$ cat src/rtl/ctrl_branch_unit_if.sv
// Branch-unit bus: ID-stage branch op, EX-stage ALU flags, redirect outputs
// and RAS status.
// The ID side is valid-only: the unit samples valid_ID/br_op_ID/br_target_ID/
// prog_ctr_ID on every rising edge with no ready/backpressure. The decoder
// must honour flush_ID in the same cycle it is asserted.
interface ctrl_branch_unit_if #(
  parameter int PROG_CTR_WID = 10,
  parameter int RAS_DEPTH    = 4
);
  logic                               valid_ID;
  logic [2:0]                         br_op_ID;
  logic [PROG_CTR_WID-1:0]            br_target_ID;
  logic [PROG_CTR_WID-1:0]            prog_ctr_ID;
  logic                               zero_flag_EX;
  logic                               carry_flag_EX;
  logic                               branch_taken_EX;
  logic [PROG_CTR_WID-1:0]            nxt_prog_ctr_EX;
  logic                               flush_ID;
  logic [$clog2(RAS_DEPTH+1)-1:0]     ras_count;
  logic                               ras_underflow_err;

  // Pipeline side: drives ID ops and flags, observes redirect and status.
  modport master (
    output valid_ID, br_op_ID, br_target_ID, prog_ctr_ID,
           zero_flag_EX, carry_flag_EX,
    input  branch_taken_EX, nxt_prog_ctr_EX, flush_ID,
           ras_count, ras_underflow_err
  );

  // Branch unit side.
  modport slave (
    input  valid_ID, br_op_ID, br_target_ID, prog_ctr_ID,
           zero_flag_EX, carry_flag_EX,
    output branch_taken_EX, nxt_prog_ctr_EX, flush_ID,
           ras_count, ras_underflow_err
  );
endinterface

$ cat src/rtl/ctrl_branch_unit.sv
// EX-stage branch resolution: latches the ID branch op, resolves it against
// ALU flags, keeps a circular return-address stack for CALL/RET and squashes
// wrong-path instructions after a taken branch.
module ctrl_branch_unit #(
  parameter int PROG_CTR_WID = 10,
  parameter int RAS_DEPTH    = 4,
  parameter int SQUASH_DEPTH = 2
) (
  input  logic               clk,
  input  logic               reset,
  ctrl_branch_unit_if.slave  bus
);
  localparam int PTR_W = (RAS_DEPTH > 1) ? $clog2(RAS_DEPTH) : 1;
  localparam int CNT_W = $clog2(RAS_DEPTH + 1);
  localparam int SQ_W  = (SQUASH_DEPTH > 1) ? $clog2(SQUASH_DEPTH + 1) : 1;

  localparam logic [2:0] OP_NONE = 3'b000;
  localparam logic [2:0] OP_JMP  = 3'b001;
  localparam logic [2:0] OP_BZ   = 3'b010;
  localparam logic [2:0] OP_BNZ  = 3'b011;
  localparam logic [2:0] OP_BC   = 3'b100;
  localparam logic [2:0] OP_BNC  = 3'b101;
  localparam logic [2:0] OP_CALL = 3'b110;
  localparam logic [2:0] OP_RET  = 3'b111;

  localparam logic [CNT_W-1:0] CNT_FULL = CNT_W'(RAS_DEPTH);
  localparam logic [SQ_W-1:0]  SQ_LOAD  = SQ_W'(SQUASH_DEPTH - 1);

  // EX pipeline register
  logic                    valid_ex;
  logic [2:0]              op_ex;
  logic [PROG_CTR_WID-1:0] target_ex;
  logic [PROG_CTR_WID-1:0] pc_ex;

  // Squash window and return-address stack
  logic [SQ_W-1:0]         squash_cnt;
  logic [PROG_CTR_WID-1:0] ras_mem [RAS_DEPTH];
  logic [PTR_W-1:0]        wp;
  logic [PTR_W-1:0]        top_idx;
  logic [CNT_W-1:0]        count;
  logic                    err;

  logic                    taken;
  logic [PROG_CTR_WID-1:0] nxt;
  logic                    squash;
  logic                    push;
  logic                    pop_ok;
  logic                    underflow;

  assign squash    = taken || (squash_cnt != '0);
  assign top_idx   = wp - PTR_W'(1);
  assign push      = valid_ex && (op_ex == OP_CALL);
  assign pop_ok    = valid_ex && (op_ex == OP_RET) && (count != '0);
  assign underflow = valid_ex && (op_ex == OP_RET) && (count == '0);

  // EX register: take the ID op, or a bubble while squashing wrong-path work
  always_ff @(posedge clk or negedge reset) begin
    if (!reset) begin
      valid_ex  <= 1'b0;
      op_ex     <= OP_NONE;
      target_ex <= '0;
      pc_ex     <= '0;
    end else if (squash) begin
      valid_ex  <= 1'b0;
      op_ex     <= OP_NONE;
      target_ex <= '0;
      pc_ex     <= '0;
    end else begin
      valid_ex  <= bus.valid_ID;
      op_ex     <= bus.br_op_ID;
      target_ex <= bus.br_target_ID;
      pc_ex     <= bus.prog_ctr_ID;
    end
  end

  // Resolve the EX op; flags only matter for the four conditional branches
  always_comb begin
    taken = 1'b0;
    nxt   = '0;
    if (valid_ex) begin
      case (op_ex)
        OP_JMP, OP_CALL: taken = 1'b1;
        OP_RET:          taken = 1'b1;
        OP_BZ:           taken = bus.zero_flag_EX;
        OP_BNZ:          taken = !bus.zero_flag_EX;
        OP_BC:           taken = bus.carry_flag_EX;
        OP_BNC:          taken = !bus.carry_flag_EX;
        default:         taken = 1'b0;
      endcase
      if (taken) begin
        if (op_ex == OP_RET) nxt = (count != '0) ? ras_mem[top_idx] : '0;
        else                 nxt = target_ex;
      end
    end
  end

  // Squash counter: reload on a taken branch, then count down to zero
  always_ff @(posedge clk or negedge reset) begin
    if (!reset)                 squash_cnt <= '0;
    else if (taken)             squash_cnt <= SQ_LOAD;
    else if (squash_cnt != '0)  squash_cnt <= squash_cnt - SQ_W'(1);
  end

  // Return-address stack: one push or pop per cycle, oldest entry lost on overflow
  always_ff @(posedge clk or negedge reset) begin
    if (!reset) begin
      wp    <= '0;
      count <= '0;
      err   <= 1'b0;
      for (int i = 0; i < RAS_DEPTH; i++) ras_mem[i] <= '0;
    end else if (push) begin
      ras_mem[wp] <= pc_ex + PROG_CTR_WID'(1);
      wp          <= wp + PTR_W'(1);
      if (count != CNT_FULL) count <= count + CNT_W'(1);
    end else if (pop_ok) begin
      wp    <= wp - PTR_W'(1);
      count <= count - CNT_W'(1);
    end else if (underflow) begin
      err <= 1'b1;
    end
  end

  // Outputs toward the program counter, decoder and status
  always_comb begin
    bus.branch_taken_EX   = taken;
    bus.nxt_prog_ctr_EX   = nxt;
    bus.flush_ID          = squash;
    bus.ras_count         = count;
    bus.ras_underflow_err = err;
  end
endmodule
$ cat src/flat_wrapper.sv
// flat-port wrapper written by rule: the top's interface ports become plain ports
module ctrl_branch_unit_flat 
#(
  parameter int PROG_CTR_WID = 10,
  parameter int RAS_DEPTH    = 4,
  parameter int SQUASH_DEPTH = 2
)
  (clk, reset, bus_valid_ID, bus_br_op_ID, bus_br_target_ID, bus_prog_ctr_ID, bus_zero_flag_EX, bus_carry_flag_EX, bus_branch_taken_EX, bus_nxt_prog_ctr_EX, bus_flush_ID, bus_ras_count, bus_ras_underflow_err);
  ctrl_branch_unit_if #(.PROG_CTR_WID(PROG_CTR_WID), .RAS_DEPTH(RAS_DEPTH)) bus_i ();
  input  logic clk;
  input  logic reset;
  input wire logic [$bits(bus_i.valid_ID)-1:0] bus_valid_ID;
  input wire logic [$bits(bus_i.br_op_ID)-1:0] bus_br_op_ID;
  input wire logic [$bits(bus_i.br_target_ID)-1:0] bus_br_target_ID;
  input wire logic [$bits(bus_i.prog_ctr_ID)-1:0] bus_prog_ctr_ID;
  input wire logic [$bits(bus_i.zero_flag_EX)-1:0] bus_zero_flag_EX;
  input wire logic [$bits(bus_i.carry_flag_EX)-1:0] bus_carry_flag_EX;
  output wire logic [$bits(bus_i.branch_taken_EX)-1:0] bus_branch_taken_EX;
  output wire logic [$bits(bus_i.nxt_prog_ctr_EX)-1:0] bus_nxt_prog_ctr_EX;
  output wire logic [$bits(bus_i.flush_ID)-1:0] bus_flush_ID;
  output wire logic [$bits(bus_i.ras_count)-1:0] bus_ras_count;
  output wire logic [$bits(bus_i.ras_underflow_err)-1:0] bus_ras_underflow_err;
  assign bus_i.valid_ID = bus_valid_ID;
  assign bus_i.br_op_ID = bus_br_op_ID;
  assign bus_i.br_target_ID = bus_br_target_ID;
  assign bus_i.prog_ctr_ID = bus_prog_ctr_ID;
  assign bus_i.zero_flag_EX = bus_zero_flag_EX;
  assign bus_i.carry_flag_EX = bus_carry_flag_EX;
  assign bus_branch_taken_EX = bus_i.branch_taken_EX;
  assign bus_nxt_prog_ctr_EX = bus_i.nxt_prog_ctr_EX;
  assign bus_flush_ID = bus_i.flush_ID;
  assign bus_ras_count = bus_i.ras_count;
  assign bus_ras_underflow_err = bus_i.ras_underflow_err;
  ctrl_branch_unit #(.PROG_CTR_WID(PROG_CTR_WID), .RAS_DEPTH(RAS_DEPTH), .SQUASH_DEPTH(SQUASH_DEPTH)) u_core (.clk(clk), .reset(reset), .bus(bus_i));
endmodule
$ cat config.mk
export PLATFORM = asap7
export DESIGN_NAME = ctrl_branch_unit_flat
export DESIGN_NICKNAME = d
export VERILOG_FILES = /design/src/rtl/ctrl_branch_unit_if.sv /design/src/rtl/ctrl_branch_unit.sv /design/src/flat_wrapper.sv
export SDC_FILE = /design/constraint.sdc
export NUM_CORES = 1
export LEC_CHECK = 0
export ABC_AREA = 0
export BUFFER_PORTS_ARGS = -buffer_cell BUFx2_ASAP7_75t_R
export CORE_MARGIN = 1
export CORE_UTILIZATION = 40
export CORNER = BC
export CTS_BUF_LIST = BUFx16f_ASAP7_75t_R
export DETAILED_ROUTE_END_ITERATION = 10
export SYNTH_ARGS = -nofsm -noshare
export SYNTH_HDL_FRONTEND = slang
export SYNTH_SLANG_ARGS = --single-unit
$ cat constraint.sdc
# times in ps, capacitances in fF
create_clock -name clk -period 260 [get_ports clk]
set_clock_uncertainty 10 [all_clocks]
set_input_delay 26 -clock clk [delete_from_list [all_inputs] [get_ports clk]]
set_output_delay 26 -clock clk [all_outputs]
set_load 3 [all_outputs]
==> results.tsv, run 1 <==
metric	value	unit
RSZ-0062 raised after global routing	false	
first-pass GRT wire length	1820	um
drt total wl	1100	um
R2R Setup Slk	34	ps
area share of the leading cell type in the synthesized netlist	0.492	
relative slew slack	0.656	
MaxCap Viol Count	0	
FF-to-FF Start	u_core.op_ex[1]	
Clock Power Share	0.223	
gr ovfl total	0	
nets@finish	536	
worst-margin pin slew	110	ps
largest net degree at the start of global routing	46	
top cells by area, synth	DFFASRHQNx1 (49%), NAND2x1 (8.2%), OA21x2 (7.9%)	
Yosys cell types	27	
clock buffer depth	2	
yosys warns	1	
Routed Antenna Nets	0	
WP data arrival	218	ps
io pins	44	
Wirelength per Cell	1.84	um
f_max	3940	MHz
routability cong.	0.535	
Logic pwr share	0.431	
register area share after synthesis	0.492	
crit share post-route	0.976	
critical path required time	224	ps
layout cell share with drive strength beyond 1	0.385	
Die ar.	190	um2
capture point of the critical path	bus_branch_taken_EX	
total track usage	0.0738	
R2R cell count	6	
Yosys top cell by area	DFFASRHQNx1	
switching power share of the total	0.349	
Core Footprint	136	um2
placed cell count	554	
status	completed	
Starting Density	0.408	
Worst Hold Class	input pin to asynchronous set/reset pin	
Num CTS Buffers	9	
clock slew seen by the registers of the worst setup and hold paths	8	ps
endpoints failing hold	0	
drt initial violations	83	
Slew Viols, Final	0	
Syn Std Cell Area	55.5	um2
post-route insts no fill	598	
Mapped Cells	369	
slowest stage delay, CP	52	ps
Vias/cell	6.56	
CP startpoint kind	register	
Peak VDD IR	0.00961	V
# DRC	0	
Seq pwr share	0.347	
critical path cell sequence	INVx1 -> AND3x1 -> OR3x1 -> BUFx3 -> NAND2x1 -> BUFx2	
Setup TNS	0	ps
DR pass1 iterations	3	
worst setup margin	6.32	ps
# setup viols final	0	
commonest non-fill, non-tap cells in the layout	DFFASRHQNx1 (72), TIEHIx1 (72), BUFx2 (68)	
cell area power density	32200	nW/um2
clock root buffer	BUFx16f	
syn_area_per_cell	0.150	um2
Row Count	43	
CP Capture Type	output pin	
slowest stage cell, crit path	DFFASRHQNx1	
Port Buf Inserts	43	
peak fanout along the critical path	26	
via count	3925	
CP Buf/Inv Count	3	
critical path startpoint	u_core.op_ex[2]	
chip width	13.8	um
Psw	0.774	mW
# fillers	715	
Seq cells post-synth	72	
Antenna Cells	0	
CP top delay family	buffers and inverters	
Crit. path cell count	6	
Hold Slack	3.28	ps
pre-CTS setup slack	37.4	ps
Int Power	1.44	mW
insertion delay to the later sink of the worst-skew pair	38	ps
vias in the first global route	3674	
H-tree depth	3	
die height	13.8	um
clock sinks	72	
crit path kind	register to output pin	
DP Wirelength	759	um
Final min period	254	ps
reg2reg end	u_core.ras_mem[9]	
Leak Pwr	34.7	nW
area grow syn2layout	24.1	%
CTS tree	done	
-- logic make-up after synthesis --
group / after synthesis / synth area share
AND/OR/NAND/NOR: 135 / 0.236
AO/OA/AOI/OAI: 91 / 0.179
other: 1 / 0.000788
XOR/XNOR: 10 / 0.0289
flip-flops: 72 / 0.492
buffers and inverters: 60 / 0.0638
-- worst reg2reg max path: stages (launching register included) --
cell and delay, ps:
DFFASRHQNx1 53, BUFx3 21, OR3x1 32, OR4x1 30
BUFx3 27, NAND2x1 21, OA21x2 17
-- synthesized netlist by cell type --
master / number
NOR3x1: 5
TIEHIx1: 1
OA22x2: 10
OR4x1: 7
NAND2x1: 52
OAI21x1: 1
NOR2x1: 13
DFFASRHQNx1: 72
OR5x1: 2
XOR2x2: 6
AND5x1: 25
OR3x1: 8
AOI211x1: 1
BUFx6f: 1
OA211x2: 20
AND4x1: 3
AND3x1: 6
BUFx2: 25
INVx1: 32
AO21x1: 14
AO21x2: 1
AND2x2: 11
OR2x2: 3
BUFx3: 2
OA21x2: 43
AOI21x1: 1
XNOR2x2: 4
-- what timing repair did --
item	4_1_cts	5_1_grt
resized for setup	2	1
cloned	0	0
setup buffers	0	4
endpoints found under the setup margin	11	9
hold buffers	25	0
hold endpoints to repair	41	0
-- state kept, by name, summed over array words and instances, names as in the netlist, 2 cells and up --
signal,flops
u_core.bus.ras_count,3
u_core.op_ex,3
u_core.pc_ex,10
u_core.ras_mem,40
u_core.squash_cnt,2
u_core.target_ex,10
u_core.wp,2
-- metrics by stage --
step                      power (mW)   util  cell area, um2
after floorplan                 1.57      -            58.6
after detailed placement        1.70  0.466            63.4
after CTS                       2.20  0.504            68.5
after global routing            2.29  0.506            68.9
final                           2.22  0.506            68.9
after global placement          1.69  0.466            63.4
-- power by group through the flow --
stage	combinational, mW	clock, mW	sequential [mW]
4_1_cts	0.933	0.497	0.774
6_report	0.954	0.494	0.769
3_5_place_dp	0.918	0	0.779
3_3_place_gp	0.913	0	0.779
5_1_grt	1.00	0.511	0.781
2_1_floorplan	0.804	0	0.764
-- how the worst min path moves through the flow --
stage | startpoint | end | slack, ps | cells past startpoint
after floorplan | reset | u_core.bus.ras_count[0] | -0.9 | 0
after global placement | bus_br_target_ID[9] | u_core.target_ex[9] | 31 | 2
after detailed placement | bus_br_target_ID[2] | u_core.target_ex[2] | 31 | 2
after CTS | bus_br_target_ID[7] | u_core.target_ex[7] | 2 | 3
after global routing | bus_br_target_ID[7] | u_core.target_ex[7] | 2 | 3
final | reset | u_core.ras_mem[37] | 3 | 2
-- final cells by class --
type                            instances  area, um2  share of cell area
Inverter                               32       1.41              0.0205
Clock buffer                            9       2.89              0.0419
Sequential cell                        72       27.3               0.396
Timing Repair Buffer                   85       6.56              0.0953
Multi-Input combinational cell        236       24.8               0.360
Clock inverter                          6      0.292             0.00423
Tap cell                               86       2.51              0.0364
Tie cell                               72       3.15              0.0457
-- metal layers --
| metal | wire [um] | track usage | share of wire | up-vias |
|---|---|---|---|---|
| M1 | - | - | - | 1495 |
| M2 | 445 | 0.166 | 0.40 | 2218 |
| M3 | 547 | 0.147 | 0.50 | 185 |
| M4 | 86 | 0.0278 | 0.078 | 27 |
| M5 | 21 | 0.0210 | 0.019 | 0 |
| M6 | 0 | 0 | 0 | 0 |
| M7 | 0 | 0 | 0 | - |
(Power assumes the default switching activity.)
==> run 2: changes to the inputs <==
- CELL_PAD_IN_SITES_DETAIL_PLACEMENT: unset -> 1
- CELL_PAD_IN_SITES_GLOBAL_PLACEMENT: unset -> 1
- PLACE_DENSITY_LB_ADDON: unset -> 0.1
==> run 2 against run 1 <==
The run now ends with hold timing unresolved. Fmax is 0.32% higher. Critical endpoint is now bus_flush_ID. Register-to-register slack hardly changed. Sequential power is 0.7% higher. Cell count is 0.33% lower. Non-clock buffer count is 3 lower. First-iteration DRC count is 70% higher. Combinational power is 1% higher. Clock power is 4.3% higher. Core utilization hardly changed. Power is 1.7% higher. Global-route usage is 0.83 points higher. Critical path depth is 1 lower.
==> results.tsv, run 2 (same netlist as run 1, synthesis figures left out) <==
metric	value	unit
status	complete, but fails checks	
failing checks	hold timing	
area grow syn2layout	24.1	%
Largest register FFs	40	
vias in the first global route	3692	
Logic pwr share	0.429	
wl on M2	537	um
Num CTS Buffers	9	
Leak Pwr	34.6	nW
total track usage	0.0820	
final instance area	68.9	um2
endpoints failing hold	2	
commonest non-fill, non-tap cells in the layout	DFFASRHQNx1 (72), TIEHIx1 (72), BUFx2 (68)	
first-pass GRT wire length	1950	um
# DRC	0	
io pins	44	
via count	4027	
Pwr Total	2.25	mW
Slew Viols, Final	0	
Starting Density	0.408	
Clock Power Share	0.228	
nets@finish	533	
CP Capture Type	output pin	
MaxCap Viol Count	0	
peak fanout along the critical path	12	
clock root buffer	BUFx16f	
R2R Setup Slk	34	ps
Top reg by flops	u_core.ras_mem	
H-tree depth	3	
# fillers	901	
Antenna Cells	0	
switching power share of the total	0.361	
Setup TNS	0	ps
M4 wire length	84	um
Worst Hold Class	input pin to asynchronous set/reset pin	
crit share post-route	0.973	
cell area after placement	63.3	um2
gr ovfl total	0	
pre-CTS setup slack	35.9	ps
clock slew seen by the registers of the worst setup and hold paths	9	ps
Routed Antenna Nets	0	
M3 WL	579	um
routability cong.	0.563	
Psw	0.814	mW
layout cell share with drive strength beyond 1	0.388	
Vias/cell	6.76	
drt total wl	1230	um
worst setup margin	7.12	ps
RSZ-0062 raised after global routing	false	
drt initial violations	141	
Int Power	1.44	mW
Port Buf Inserts	43	
Row Count	43	
DR pass1 iterations	3	
DP Wirelength	821	um
Core Footprint	136	um2
Seq pwr share	0.343	
worst-margin pin slew	172	ps
largest net degree at the start of global routing	73	
Wirelength per Cell	2.07	um
cell area power density	32700	nW/um2
CP startpoint kind	register	
f_max	3950	MHz
critical path required time	224	ps
WP data arrival	217	ps
die height	13.8	um
clock sinks	72	
FF-to-FF Start	u_core.op_ex[2]	
crit path kind	register to output pin	
chip width	13.8	um
critical path startpoint	u_core.op_ex[2]	
Die ar.	190	um2
Hold Slack	-2.80	ps
Final min period	253	ps
# setup viols final	0	
R2R cell count	5	
Peak VDD IR	0.00920	V
biggest regs	u_core.ras_mem (40), u_core.pc_ex (10), u_core.target_ex (10)	
clock buffer depth	2	
insertion delay to the later sink of the worst-skew pair	39	ps
relative slew slack	0.463	
CTS tree	done	
==> run 2: cell types whose count changed in the layout (fill, tap and decap cells not counted) <==
cell,change
NOR3x2,+1
INVx1,-2
BUFx3,-3
NOR3x1,-1
INVx4,+1
INVx3,+3
INVx2,-1
==> run 2: power groups by stage <==
stage,clock [mW],combinational [mW],sequential [mW]
finish,0.515,0.966,0.774
global route,0.533,1.01,0.786
CTS,0.519,0.951,0.778
global placement,0,0.931,0.781
floorplan,0,0.804,0.764
detailed placement,0,0.934,0.782
==> run 2: area by class of cell <==
class                           instances  area [um2]  share of cell area
Inverter                               32        1.40              0.0203
Clock buffer                            9        2.89              0.0419
Clock inverter                          7       0.467             0.00677
Timing Repair Buffer                   82        6.30              0.0914
Sequential cell                        72        27.3               0.396
Tap cell                               86        2.51              0.0364
Multi-Input combinational cell        236        24.9               0.361
Tie cell                               72        3.15              0.0457
==> run 2: worst paths after layout <==
kind / to
worst max-delay path: bus_flush_ID
worst min-delay path: u_core.pc_ex[9]
worst max register to register: u_core.pc_ex[6]
worst min register to register: u_core.ras_mem[36]
max in group asynchronous: u_core.ras_mem[7]
min in group clk: u_core.op_ex[2]
==> run 2: metal layers <==
metal | GRT usage | part of all wire | up-vias
M7 | 0 | 0 | -
M3 | 0.153 | 0.47 | 173
M6 | 0 | 0 | 0
M5 | 0.0285 | 0.024 | 0
M4 | 0.0249 | 0.068 | 30
M2 | 0.198 | 0.44 | 2335
M1 | - | - | 1489
==> run 2: metrics by stage <==
stage               std cells  utilization
detailed placement        553        0.465
CTS                       594        0.504
floorplan                 440            -
finish                    596        0.506
global route              596        0.506
global placement          553        0.465
==> run 2: critical path, cell delays in order, from the launching register on <==
cell and delay (ps):
DFFASRHQNx1 54, INVx1 21, AND3x1 29, NOR3x2 25, OR4x1 30, BUFx2 18
==> run 2: what timing repair did <==
action,in CTS,in global routing
gates resized for setup,2,1
hold buffers,25,0
setup endpoints to repair,11,1
setup buffers,0,2
hold endpoints to repair,27,0
